--- src/rtl/scan_pkg.sv ---
// Shared types for the scan sequencer: FSM states, line count and the decoder select type.
package scan_pkg;

  localparam int unsigned LINES = 4;

  typedef logic [1:0] sel_t;

  typedef enum logic [1:0] {
    StIdle,
    StBlank,
    StActive
  } scan_state_e;

endpackage

--- src/rtl/scan_sequencer_if.sv ---
// Control/decoder bundle between a scan controller (master) and scan_sequencer (slave).
interface scan_sequencer_if
  import scan_pkg::*;
#(
  parameter int unsigned DWELL_W = 8
) ();

  logic               start;
  logic               stop;
  logic [DWELL_W-1:0] dwell;
  logic [LINES-1:0]   mask;
  sel_t               a;
  logic               e;
  logic               busy;
  logic               wrap;

  modport master (
    output start, stop, dwell, mask,
    input  a, e, busy, wrap
  );

  modport slave (
    input  start, stop, dwell, mask,
    output a, e, busy, wrap
  );

endinterface

--- src/rtl/scan_next_sel.sv ---
// Combinational round-robin search: next set mask bit strictly after i_cur, wrapping modulo LINES.
module scan_next_sel
  import scan_pkg::*;
(
  input  logic [LINES-1:0] i_mask,
  input  sel_t             i_cur,
  output sel_t             o_next,
  output logic             o_wrap,
  output logic             o_none
);

  sel_t w_next;
  sel_t w_idx;
  logic w_found;

  // Offsets 1..LINES; offset LINES revisits i_cur itself for single-bit masks.
  always_comb begin
    w_next  = i_cur;
    w_idx   = '0;
    w_found = 1'b0;
    for (int unsigned i = 1; i <= LINES; i++) begin
      w_idx = i_cur + sel_t'(i);
      if (!w_found && i_mask[w_idx]) begin
        w_next  = w_idx;
        w_found = 1'b1;
      end
    end
  end

  assign o_next = w_next;
  assign o_none = !w_found;
  assign o_wrap = w_found && (w_next <= i_cur);

endmodule

--- src/rtl/scan_sequencer.sv ---
// Round-robin select/enable generator for a 2-to-4 decoder with programmable dwell.
// Optional blanking gap between lines is compiled in with `define SCAN_BLANK_EN.
module scan_sequencer
  import scan_pkg::*;
#(
  parameter int unsigned DWELL_W   = 8,
  parameter int unsigned BLANK_CYC = 2
) (
  input  logic             clk,
  input  logic             rst_n,
  scan_sequencer_if.slave  bus
);

  scan_state_e        r_state, w_state_d;
  sel_t               r_a, w_a_d;
  logic               r_e, w_e_d;
  logic               r_busy, w_busy_d;
  logic               r_wrap, w_wrap_d;
  logic               r_stop, w_stop_d;
  logic [DWELL_W-1:0] r_cnt, w_cnt_d;

  sel_t w_cur;
  sel_t w_next;
  logic w_wrap;
  logic w_none;
  logic w_go;
  logic w_last;
  logic w_stop_any;

`ifdef SCAN_BLANK_EN
  localparam int unsigned BlankW = (BLANK_CYC > 1) ? $clog2(BLANK_CYC) : 1;
  localparam logic [BlankW-1:0] BlankLoad = BlankW'(BLANK_CYC - 1);
  localparam scan_state_e LineEntry = StBlank;

  logic [BlankW-1:0] r_blank, w_blank_d;
`else
  localparam scan_state_e LineEntry = StActive;

  logic w_unused_blank_cyc;
  assign w_unused_blank_cyc = ^BLANK_CYC;
`endif

  // In IDLE, searching from the top index yields the lowest set bit.
  assign w_cur      = (r_state == StIdle) ? sel_t'(LINES - 1) : r_a;
  assign w_go       = bus.start && !bus.stop && !w_none;
  assign w_last     = (r_state == StActive) && (r_cnt == '0);
  assign w_stop_any = r_stop || bus.stop;

  scan_next_sel u_next_sel (
    .i_mask (bus.mask),
    .i_cur  (w_cur),
    .o_next (w_next),
    .o_wrap (w_wrap),
    .o_none (w_none)
  );

  always_ff @(posedge clk) begin
    if (!rst_n) begin
      r_state <= StIdle;
      r_a     <= '0;
      r_e     <= 1'b0;
      r_busy  <= 1'b0;
      r_wrap  <= 1'b0;
      r_stop  <= 1'b0;
      r_cnt   <= '0;
`ifdef SCAN_BLANK_EN
      r_blank <= '0;
`endif
    end else begin
      r_state <= w_state_d;
      r_a     <= w_a_d;
      r_e     <= w_e_d;
      r_busy  <= w_busy_d;
      r_wrap  <= w_wrap_d;
      r_stop  <= w_stop_d;
      r_cnt   <= w_cnt_d;
`ifdef SCAN_BLANK_EN
      r_blank <= w_blank_d;
`endif
    end
  end

  always_comb begin
    w_state_d = r_state;
    case (r_state)
      StIdle: begin
        if (w_go) w_state_d = LineEntry;
      end
`ifdef SCAN_BLANK_EN
      StBlank: begin
        if (r_blank == '0) w_state_d = StActive;
      end
`endif
      StActive: begin
        if (w_last) w_state_d = (w_stop_any || w_none) ? StIdle : LineEntry;
      end
      default: w_state_d = StIdle;
    endcase
  end

  // Next register values; e and busy follow the next state so a and e move on the same edge.
  always_comb begin
    w_a_d     = r_a;
    w_wrap_d  = 1'b0;
    w_stop_d  = r_stop;
    w_cnt_d   = r_cnt;
    w_e_d     = (w_state_d == StActive);
    w_busy_d  = (w_state_d != StIdle);
`ifdef SCAN_BLANK_EN
    w_blank_d = r_blank;
`endif
    case (r_state)
      StIdle: begin
        w_stop_d = 1'b0;
        if (w_go) begin
          w_a_d = w_next;
`ifdef SCAN_BLANK_EN
          w_blank_d = BlankLoad;
`else
          w_cnt_d = bus.dwell;
`endif
        end
      end
`ifdef SCAN_BLANK_EN
      StBlank: begin
        w_stop_d = w_stop_any;
        if (r_blank == '0) begin
          w_cnt_d = bus.dwell;
        end else begin
          w_blank_d = r_blank - BlankW'(1);
        end
      end
`endif
      StActive: begin
        w_stop_d = w_stop_any;
        if (!w_last) begin
          w_cnt_d = r_cnt - DWELL_W'(1);
        end else if (w_state_d == StIdle) begin
          w_stop_d = 1'b0;
        end else begin
          w_a_d    = w_next;
          w_wrap_d = w_wrap;
`ifdef SCAN_BLANK_EN
          w_blank_d = BlankLoad;
`else
          w_cnt_d = bus.dwell;
`endif
        end
      end
      default: begin
        w_stop_d = 1'b0;
      end
    endcase
  end

  assign bus.a    = r_a;
  assign bus.e    = r_e;
  assign bus.busy = r_busy;
  assign bus.wrap = r_wrap;

endmodule

--- src/flat_wrapper.sv ---
// flat-port wrapper written by rule: the top's interface ports become plain ports
module scan_sequencer_flat import scan_pkg::*;
#(
  parameter int unsigned DWELL_W   = 8,
  parameter int unsigned BLANK_CYC = 2
)
  (clk, rst_n, bus_start, bus_stop, bus_dwell, bus_mask, bus_a, bus_e, bus_busy, bus_wrap);
  scan_sequencer_if #(.DWELL_W(DWELL_W)) bus_i ();
  input  logic clk;
  input  logic rst_n;
  input wire logic [$bits(bus_i.start)-1:0] bus_start;
  input wire logic [$bits(bus_i.stop)-1:0] bus_stop;
  input wire logic [$bits(bus_i.dwell)-1:0] bus_dwell;
  input wire logic [$bits(bus_i.mask)-1:0] bus_mask;
  output wire logic [$bits(bus_i.a)-1:0] bus_a;
  output wire logic [$bits(bus_i.e)-1:0] bus_e;
  output wire logic [$bits(bus_i.busy)-1:0] bus_busy;
  output wire logic [$bits(bus_i.wrap)-1:0] bus_wrap;
  assign bus_i.start = bus_start;
  assign bus_i.stop = bus_stop;
  assign bus_i.dwell = bus_dwell;
  assign bus_i.mask = bus_mask;
  assign bus_a = bus_i.a;
  assign bus_e = bus_i.e;
  assign bus_busy = bus_i.busy;
  assign bus_wrap = bus_i.wrap;
  scan_sequencer #(.DWELL_W(DWELL_W), .BLANK_CYC(BLANK_CYC)) u_core (.clk(clk), .rst_n(rst_n), .bus(bus_i));
endmodule
--- config.mk ---
export PLATFORM = asap7
export DESIGN_NAME = scan_sequencer_flat
export DESIGN_NICKNAME = d
export VERILOG_FILES = /design/src/rtl/scan_pkg.sv /design/src/rtl/scan_sequencer_if.sv /design/src/rtl/scan_next_sel.sv /design/src/rtl/scan_sequencer.sv /design/src/flat_wrapper.sv
export SDC_FILE = /design/constraint.sdc
export NUM_CORES = 1
export LEC_CHECK = 0
export BUFFER_PORTS_ARGS = -buffer_cell BUFx2_ASAP7_75t_R
export CAP_MARGIN = 0
export CELL_PAD_IN_SITES_DETAIL_PLACEMENT = 1
export CELL_PAD_IN_SITES_GLOBAL_PLACEMENT = 1
export CORE_MARGIN = 1
export CORE_UTILIZATION = 35
export CORNER = TC
export CTS_BUF_LIST = BUFx4_ASAP7_75t_R BUFx8_ASAP7_75t_R BUFx16f_ASAP7_75t_R
export CTS_CLUSTER_DIAMETER = 15
export CTS_CLUSTER_SIZE = 40
export DETAILED_ROUTE_END_ITERATION = 16
export HOLD_SLACK_MARGIN = 6.0
export PLACE_DENSITY = 0.76
export SYNTH_ARGS = -nofsm -noshare
export SYNTH_HDL_FRONTEND = slang
export SYNTH_SLANG_ARGS = --single-unit
export TNS_END_PERCENT = 100
--- constraint.sdc ---
# times in ps, capacitances in fF
create_clock -name clk -period 423 [get_ports clk]
set_clock_uncertainty 15 [all_clocks]
set_input_delay 42.3 -clock clk [delete_from_list [all_inputs] [get_ports clk]]
set_output_delay 42.3 -clock clk [all_outputs]
set_load 2 [all_outputs]
==> results.md, run 1 <==
* Worst-path clk slew at approximately 19 ps
* Inserted Diodes at 0
* Final instance count without filler cells at 194
* Critical setup path kind: reg2reg
* Clock latency on the worst-skew pair at 50 ps
* Post-DP HPWL at 271 µm
* Layout Nets at 163
* Max Cap Viol at 0
* Max FO, Critical Path at 10
* Initial core utilization at 36.1%
* CTS sink cnt at 13
* # H-tree levels at 1
* Commonest cells after routing, fill and taps aside: BUFx2, OA21x2, DFFHQNx1
* Syn_nets at 143
* CTS Buf Count at 3
* Design Power at 152 µW
* Area contributors post-synth: DFFHQNx1, OA21x2, AO21x1
* Reg2reg end: u_core.bus.a[1]
* Final Util at between 40% and 50%
* Outcome: completed
* Final worst path period share at 85.2%
* Synth area leader: DFFHQNx1
* #FFs+latches synth at 13
* Worst VDD drop at 1150 µV
* Max_slew headroom at 64.3%
* Final wirelength at 347 µm
* Min Hold Slack at 16.9 ps
* PwrDens at 8440 nW/µm²
* RSZ-0062 raised after global routing: no
* Routability cong. at approximately 0.48
* Syn Inst Count at 127
* Synth cell types at 32
* Post-synthesis sequential area ratio at 24.6%
* Hold EP: u_core.r_cnt[6]
* Critical Path RT at 455 ps
* Post-Syn Area per Cell at 0.121 µm²
* Cts repair resizes at 0
* FF-to-FF setup slack at approximately 63 ps
* Placed insts at 190
* Routed len/inst at 1.79 µm
* Post-DR vias/cell at 6.45
* Share of layout cells above drive strength 1 at 43.2%
* Hold depth at 2
* Worst r2r path cells at 7
* Fin. max-slew vios at 0
* Post-Syn Area at 15.4 µm²
* Row cnt at 24
* CTS tree: built
* Starting DRT DRC Count at 24
* # DRC at 0
* TNS Setup at 0 ps
* RR Startpoint: u_core.bus.a[0]
* HP Start: rst_n
* Routed Antenna Nets at 0
* Post-CTS Setup Bufs at 0
* Hold Crit Class: in2reg
* Core area at 42.7 µm²
* Total GRT Usage at under 10%
* DR vias at 1251
* Grt ovf at 0
* CP Capture Type: register
* Achievable frequency at about 2800 MHz
* IO Count at 21
* Final setup vio count at 0
* Die width at 8.63 µm
* Final Hold Viols at 0
* Synth top area share at between 20% and 30%
* Pin count of the biggest net entering global routing at 16
* Worst-margin pin slew at between 100 and 150 ps
* Fill cell count at 290
* Die extent in y at 8.63 µm
* Crit path arrival time at 393 ps
* Drt pass-1 iters at 2
* First-pass GRT wire length at 559 µm
* Port bufs at 20
* Ys Warns at 1
* Final min period at 360 ps
* CTS root buf: BUFx4
* Commonest non-fill, non-tap cell in the layout: BUFx2
* Hold Buf Count CTS at 0
* Layout area overhead at 16.9%
* Vias in the first global route at 1274
* Clock buffer depth at 2
* DIE AREA at 74.5 µm²
* CP Launch Type: register
* Leak pwr at between 0.015 and 0.02 µW
## worst max-delay path by stage
stage	start	to	cells past startpoint
4_1_cts	u_core.bus.a[0]	u_core.bus.a[1]	7
5_1_grt	u_core.bus.a[0]	u_core.bus.a[1]	7
6_report	u_core.bus.a[0]	u_core.bus.a[1]	7
2_1_floorplan	u_core.r_state[1]	u_core.bus.a[1]	7
3_3_place_gp	u_core.bus.a[0]	u_core.bus.a[1]	7
3_5_place_dp	u_core.bus.a[0]	u_core.bus.a[1]	7
## routing by layer
layer | global-route usage (%) | vias up | wire length [µm]
M1 | - | 506 | -
M2 | 11.9 | 678 | 139
M3 | 11.8 | 51 | 167
M4 | 1.85 | 16 | 22
M5 | 2.74 | 0 | 16
M6 | 0 | 0 | 0
M7 | 0 | - | 0
## synth_stat cells
master and n:
DFFHQNx1 13, OA21x2 13, AO21x1 12, AND3x1 11, NAND2x1 9, AND2x2 7
INVx1 7, AO32x1 6, OR3x1 6, OA211x2 5, OR2x2 4, AOI211x1 3
AOI21x1 3, BUFx2 3, NOR2x1 3, OAI21x1 3, AOI22x1 2, OR4x1 2
XNOR2x2 2, AND2x4 1, AND4x1 1, AND5x1 1, AO211x2 1, AO22x1 1
BUFx12f 1, BUFx3 1, BUFx6f 1, INVx2 1, INVx5 1, INVx8 1
OA221x2 1, OR4x2 1
## cell families after synthesis
kind of cell | after synthesis | share of synthesized area (%)
buffers and inverters | 16 | 8.62
XOR/XNOR | 2 | 2.08
AND/OR/NAND/NOR | 46 | 27.2
AO/OA/AOI/OAI | 50 | 37.5
flip-flops | 13 | 24.6
## critical path, stage by stage, from the launching register on
cell and delay (ps):
DFFHQNx1 100, INVx8 18, OA21x2 29, OR4x1 38
OR4x2 58, AND2x4 33, OA211x2 40, OA21x2 24
## where the power goes
| group | total [µW] | switching [µW] | leakage, µW | internal, µW |
|---|---|---|---|---|
| combinational | 72.2 | 37.3 | 0.0121 | 34.9 |
| clock | 26.7 | 13.3 | 0.000409 | 13.4 |
| sequential | 53.0 | 7.43 | 0.00290 | 45.6 |
| total | 152 | 58.0 | 0.0155 | 93.8 |
## through the flow
step,setup WS [ps],instance area [µm²]
after detailed placement,66.3,17.6
after floorplan,99.5,15.4
final,62.6,18.0
after global placement,72.2,17.6
after global routing,57.1,18.0
after CTS,63.7,18.0
## registers in the layout, indices dropped and copies added, names as in the netlist
signal           count
u_core.r_cnt         8
u_core.r_stop        1
u_core.r_state       1
u_core.bus.wrap      1
u_core.bus.a         2
## final cells by class
type,instances,area [µm²],share of cell area (%)
clock buffer,3,0.306,1.70
clock inverter,1,0.0583,0.324
inverter,10,0.612,3.40
multi-input combinational,98,10.3,57.1
sequential,13,3.79,21.1
tap,48,1.40,7.78
timing repair buffer,21,1.55,8.59
(Power assumes the default switching activity.)
==> inputs of run 2 (changes only) <==
--- a/config.mk
+++ b/config.mk
@@ -10,14 +10,14 @@
 export CELL_PAD_IN_SITES_DETAIL_PLACEMENT = 1
 export CELL_PAD_IN_SITES_GLOBAL_PLACEMENT = 1
 export CORE_MARGIN = 1
-export CORE_UTILIZATION = 35
+export CORE_UTILIZATION = 43
 export CORNER = TC
 export CTS_BUF_LIST = BUFx4_ASAP7_75t_R BUFx8_ASAP7_75t_R BUFx16f_ASAP7_75t_R
 export CTS_CLUSTER_DIAMETER = 15
 export CTS_CLUSTER_SIZE = 40
 export DETAILED_ROUTE_END_ITERATION = 16
 export HOLD_SLACK_MARGIN = 6.0
-export PLACE_DENSITY = 0.76
+export PLACE_DENSITY = 0.88
 export SYNTH_ARGS = -nofsm -noshare
 export SYNTH_HDL_FRONTEND = slang
 export SYNTH_SLANG_ARGS = --single-unit
==> results.md, run 2 (synthesis results as in run 1) <==
* Outcome: completed
* Layout Nets at approximately 160
* Inserted Diodes at 0
* Placed insts at 184
* Port bufs at 20
* TNS Setup at 0 ps
* Starting DRT DRC Count at 20
* Critical Path RT at 456 ps
* Critical Path Max Stage Delay at 100 ps
* FF-to-FF setup slack at 61 ps
* RR Startpoint: u_core.bus.a[0]
* CTS sink cnt at 13
* CTS Buf Count at 3
* Cts repair resizes at 0
* DR vias at around 1300
* Post-DR vias/cell at about 6.8
* Final worst slack at 61.5 ps
* Seq pwr share at between 30% and 40%
* Crit. Startpoint: u_core.bus.a[0]
* Switch Pwr at 58.1 µW
* Worst r2r path cells at 7
* Initial core utilization at 45.7%
* Die width at 7.98 µm
* Setup crit end: u_core.bus.a[1]
* Number of flip-flops under the largest register name at 8
* CTS root buf: BUFx4
* Final worst path period share at 85.5%
* Final wirelength at roughly 330 µm
* Crit path arrival time at 395 ps
* CTS tree: built
* Area after DPL at 17.5 µm²
* Sw Share at 38.2%
* Achievable frequency at 2770 MHz
* Vias in the first global route at 1274
* DIE AREA at 63.7 µm²
* Pre-CTS setup slack at 67.6 ps
* Pin count of the biggest net entering global routing at 16
* Critical setup path kind: reg2reg
* Max FO, Critical Path at 10
* First-pass GRT wire length at 575 µm
* Post-CTS Setup Bufs at 0
* Row cnt at 21
* # H-tree levels at 1
* Commonest non-fill, non-tap cell in the layout: BUFx2
* Fin. max-slew vios at 0
* Clock buffer depth at 2
* # DRC at 0
* Final instance count without filler cells at ~190
* Max Cap Viol at 0
* Hold Crit Class: in2reg
* Worst VDD drop at 2080 µV
* Cell Int Power at 93.8 µW
* Core area at 33.7 µm²
* Clock latency on the worst-skew pair at a little under 50 ps
* Worst-margin pin slew at 113 ps
* Drt pass-1 iters at 3
* Most frequent CP cell: OA21x2
* Routed len/inst at between 1.5 and 2 µm
* Reg2reg end: u_core.bus.a[1]
* RSZ-0062 raised after global routing: no
* Die extent in y at 7.98 µm
* CP max stage cell: DFFHQNx1
* Worst-path clk slew at roughly 19 ps
* Post-DP HPWL at between 200 and 300 µm
* CP Launch Type: register
* Hold Buf Count CTS at 0
* CP Capture Type: register
* Share of layout cells above drive strength 1 at 43.2%
* Final setup vio count at 0
* Biggest register: u_core.r_cnt
* Fin area at 17.8 µm²
* Total GRT Usage at 6.61%
* Final Hold Viols at 0
* Routed Antenna Nets at 0
* Final min period at about 360 ps
* Max_slew headroom at 64.8%
* Routability cong. at around 0.48
* Leak pwr at 0.0155 µW
* Clock power share at between 15 and 20%
* Layout area overhead at 15.7%
* Commonest cells after routing, fill and taps aside: BUFx2, OA21x2, DFFHQNx1
* Logic pwr share at 47.4%
* Grt ovf at 0
* Critical Path, Cell by Cell: INVx8, OA21x2, OR4x1, OR4x2, AND2x4, OA211x2, OA21x2
* IO Count at 21
* PwrDens at 8520 nW/µm²
## run 2: layout make-up
cell class                      count  area (µm²)
Multi-Input combinational cell     98        10.3
Clock inverter                      1      0.0583
Tap cell                           42        1.22
Timing Repair Buffer               21        1.55
Sequential cell                    13        3.79
Inverter                           10       0.612
Fill cell                         257        15.9
Clock buffer                        3       0.306
## run 2: worst max-delay path, delay by kind of cell (launching register included)
kind / cells / cell delay, ps
AO/OA/AOI/OAI: 3 / 94
buffers and inverters: 1 / 17
flip-flops: 1 / 100
AND/OR/NAND/NOR: 3 / 130
## run 2: worst min path at each step
stage	from	end	slack [ps]	cells past startpoint
floorplan	rst_n	u_core.bus.a[0]	46	2
global placement	u_core.r_cnt[6]	u_core.r_cnt[6]	56	2
detailed placement	u_core.r_cnt[6]	u_core.r_cnt[6]	58	2
CTS	rst_n	u_core.r_cnt[6]	17	2
global route	bus_dwell[1]	u_core.r_cnt[1]	17	3
finish	rst_n	u_core.r_cnt[6]	17	2
## run 2: power by group through the flow
stage | logic, µW | registers [µW] | clock network, µW
2_1_floorplan | 65.7 | 51.9 | 0
3_3_place_gp | 70.8 | 54.3 | 0
3_5_place_dp | 71.6 | 54.6 | 0
4_1_cts | 72.0 | 53.1 | 26.8
5_1_grt | 75.2 | 53.7 | 28.0
6_report | 72.0 | 53.2 | 26.7
## run 2: routing by layer
metal  GRT usage, %  wire length [µm]
M7                0                 0
M6                0                 0
M5             1.93                13
M4             2.15                26
M3             13.1               161
M2             15.0               132
## run 2: stage by stage
stage                     power (µW)  hold slack, ps  util [%]
after global placement           125            56.4      51.8
final                            152            16.7      52.9
after global routing             157            17.0      52.9
after detailed placement         126            57.7      51.8
after floorplan                  118            46.0         -
after CTS                        152            17.0      52.9
==> inputs of run 3 (changes only) <==
--- a/config.mk
+++ b/config.mk
@@ -10,7 +10,7 @@
 export CELL_PAD_IN_SITES_DETAIL_PLACEMENT = 1
 export CELL_PAD_IN_SITES_GLOBAL_PLACEMENT = 1
 export CORE_MARGIN = 1
-export CORE_UTILIZATION = 43
+export CORE_UTILIZATION = 42
 export CORNER = TC
 export CTS_BUF_LIST = BUFx4_ASAP7_75t_R BUFx8_ASAP7_75t_R BUFx16f_ASAP7_75t_R
 export CTS_CLUSTER_DIAMETER = 15
@@ -20,5 +20,7 @@
 export PLACE_DENSITY = 0.88
 export SYNTH_ARGS = -nofsm -noshare
 export SYNTH_HDL_FRONTEND = slang
+export SYNTH_HIERARCHICAL = 1
+export SYNTH_MINIMUM_KEEP_SIZE = 0
 export SYNTH_SLANG_ARGS = --single-unit
 export TNS_END_PERCENT = 100
==> results.md, run 3 <==
* Most frequent CP cell: NAND2x1
* CTS tree: built
* Seq pwr share at between 30% and 40%
* Wire length on M2 at 112 µm
* Clock latency on the worst-skew pair at 49 ps
* Design Power at 146 µW
* Hold Crit Class: in2reg
* Pin count of the biggest net entering global routing at 16
* Final Hold Viols at 0
* Worst r2r path cells at 8
* TNS Setup at 0 ps
* Switch Pwr at 48.7 µW
* Hold depth at 2
* Core area at 30.3 µm²
* Layout area overhead at 17.9%
* #FFs+latches synth at 13
* Final worst path period share at 75.1%
* Worst-path clk slew at 18 ps
* IO Count at 21
* Number of flip-flops under the largest register name at 8
* Post-DR vias/cell at 6.23
* Synth cell types at 30
* Critical Path, Cell by Cell: INVx8, NAND2x1, INVx3, NAND2x1, AO32x1, AO21x2, OR3x1, OA211x2
* Row cnt at 20
* Grt ovf at 0
* Starting DRT DRC Count at 16
* M3 wire len at 132 µm
* Vias in the first global route at 1038
* Sw Share at 33.5%
* Routed len/inst at 1.67 µm
* First-pass GRT wire length at ~460 µm
* # DRC at 0
* Port bufs at 20
* Hold Buf Count CTS at 0
* Max FO, Critical Path at 9
* Die width at roughly 7.7 µm
* Critical Path Max Stage Delay at 97 ps
* RR Startpoint: u_core/bus.e
* Biggest register: u_core/r_cnt
* CP max stage cell: DFFHQNx1
* CTS Buf Count at 3
* Achievable frequency at 3150 MHz
* Leak pwr at ~0.013 µW
* Syn Inst Count at 109
* Outcome: completed
* DIE AREA at 58.7 µm²
* Synth top area share at between 20% and 30%
* Commonest non-fill, non-tap cell in the layout: BUFx2
* CTS root buf: BUFx4
* Die extent in y at between 7 and 8 µm
* Post-Syn Area per Cell at ~0.12 µm²
* Post-synth ARST share at 0%
* Initial core utilization at 44.4%
* Clock power share at 20.0%
* Synth top cells by count: INVx1, DFFHQNx1, AND3x1
* Clock buffer depth at 2
* CTS sink cnt at 13
* Reg2reg end: u_core/bus.a[1]
* RSZ-0062 raised after global routing: no
* Hold EP: u_core/r_stop
* Most used DFF post-synth: DFFHQNx1
* Area contributors post-synth: DFFHQNx1, AND3x1, OA211x2
* M4 WL at roughly 21 µm
* Critical Path RT at 455 ps
* Post-synthesis sequential area ratio at 28.2%
* Logic pwr share at a little over two fifths
* Worst-margin pin slew at 118 ps
* Max Cap Viol at 0
* Commonest cells after routing, fill and taps aside: BUFx2, INVx1, DFFHQNx1
* Routed Antenna Nets at 0
* Most frequent cell after synthesis: INVx1
* # H-tree levels at 1
* Layout Nets at 145
* Fill cell count at 228
* CP Launch Type: register
* Cts repair resizes at 0
* FF-to-FF setup slack at about 110 ps
* Inserted Diodes at 0
* Ys Warns at 34
* Critical setup path kind: reg2reg
* Cell Int Power at around 97 µW
* Crit path arrival time at 349 ps
* Post-Syn Area at ~13 µm²
* Final wirelength at 281 µm
* Fin. max-slew vios at 0
* Syn_nets at 125
* Min Hold Slack at 11.1 ps
* Final min period at 318 ps
* Total GRT Usage at 6.12%
* HP Start: bus_stop
* Final Util at 52.3%
* CP Capture Type: register
* Worst VDD drop at 4860 µV
* Drt pass-1 iters at 2
* Max_slew headroom at a little over three fifths
* Post-CTS Setup Bufs at 0
* Share of layout cells above drive strength 1 at 44.5%
* Synth area leader: DFFHQNx1
* DR vias at 1046
* PwrDens at a little over 9000 nW/µm²
* Routability cong. at 0.461
* Final setup vio count at 0
* Post-DP HPWL at 219 µm
run 3: cell count changes after synthesis, sizes merged, moves of 3 or more:
cell | before | now
INV | 10 | 17
OR2 | 4 | 0
AND4 | 1 | 4
AO32 | 6 | 2
AO21 | 12 | 7
AO221 | 0 | 3
OA21 | 13 | 4
run 3: worst max-delay path: cells and delay by family (launching register included):
kind,cells,cell delay [ps]
buffers and inverters,2,42
AND/OR/NAND/NOR,3,64
AO/OA/AOI/OAI,3,94
flip-flops,1,97
run 3: cells by family (layout without fill, tap and decap cells):
family | count (synthesis) | count (layout) | synth area share, %
simple gates | 38 | 38 | 27.8
compound gates | 32 | 32 | 27.7
buf+inv | 22 | 41 | 11.5
flops | 13 | 13 | 28.2
xor+xnor | 4 | 4 | 4.77
run 3: worst max path at each step:
stage / from / to / cells past startpoint
5_1_grt: u_core/bus.e / u_core/bus.a[0] / 8
3_3_place_gp: u_core/bus.e / u_core/bus.wrap / 4
4_1_cts: u_core/bus.e / u_core/bus.a[1] / 8
2_1_floorplan: u_core/bus.e / u_core/bus.a[1] / 9
3_5_place_dp: u_core/bus.e / u_core/bus.wrap / 4
6_report: u_core/bus.e / u_core/bus.a[1] / 8
run 3: power groups by stage:
stage          logic (µW)  clock network [µW]  registers (µW)
2_1_floorplan        59.5                   0            51.5
3_3_place_gp         62.8                   0            53.5
3_5_place_dp         63.8                   0            53.7
4_1_cts              64.2                29.0            52.5
5_1_grt              66.8                30.2            52.9
6_report             63.9                29.2            52.5
run 3: stage by stage:
stage          instance area, µm²  cells  worst slack (ps)
3_3_place_gp                 15.5    164               114
4_1_cts                      15.9    168               108
3_5_place_dp                 15.5    164               109
5_1_grt                      15.9    168              96.4
6_report                     15.9    168               105
2_1_floorplan                13.5    109               149
run 3: cell type report:
type | count | area [µm²] | area share [%]
Timing Repair Buffer | 20 | 1.46 | 9.19
Multi-Input combinational cell | 74 | 8.12 | 51.2
Clock buffer | 4 | 0.408 | 2.57
Inverter | 17 | 0.919 | 5.79
Sequential cell | 13 | 3.79 | 23.9
Tap cell | 40 | 1.17 | 7.35
run 3: routing by layer:
| metal | up-vias | part of all wire, % | GRT usage (%) |
|---|---|---|---|
| M7 | - | 0 | 0 |
| M3 | 56 | 47 | 12.2 |
| M5 | 0 | 5.0 | 2.60 |
| M2 | 555 | 40 | 12.8 |
| M1 | 421 | - | - |
| M6 | 0 | 0 | 0 |
| M4 | 14 | 7.5 | 2.26 |
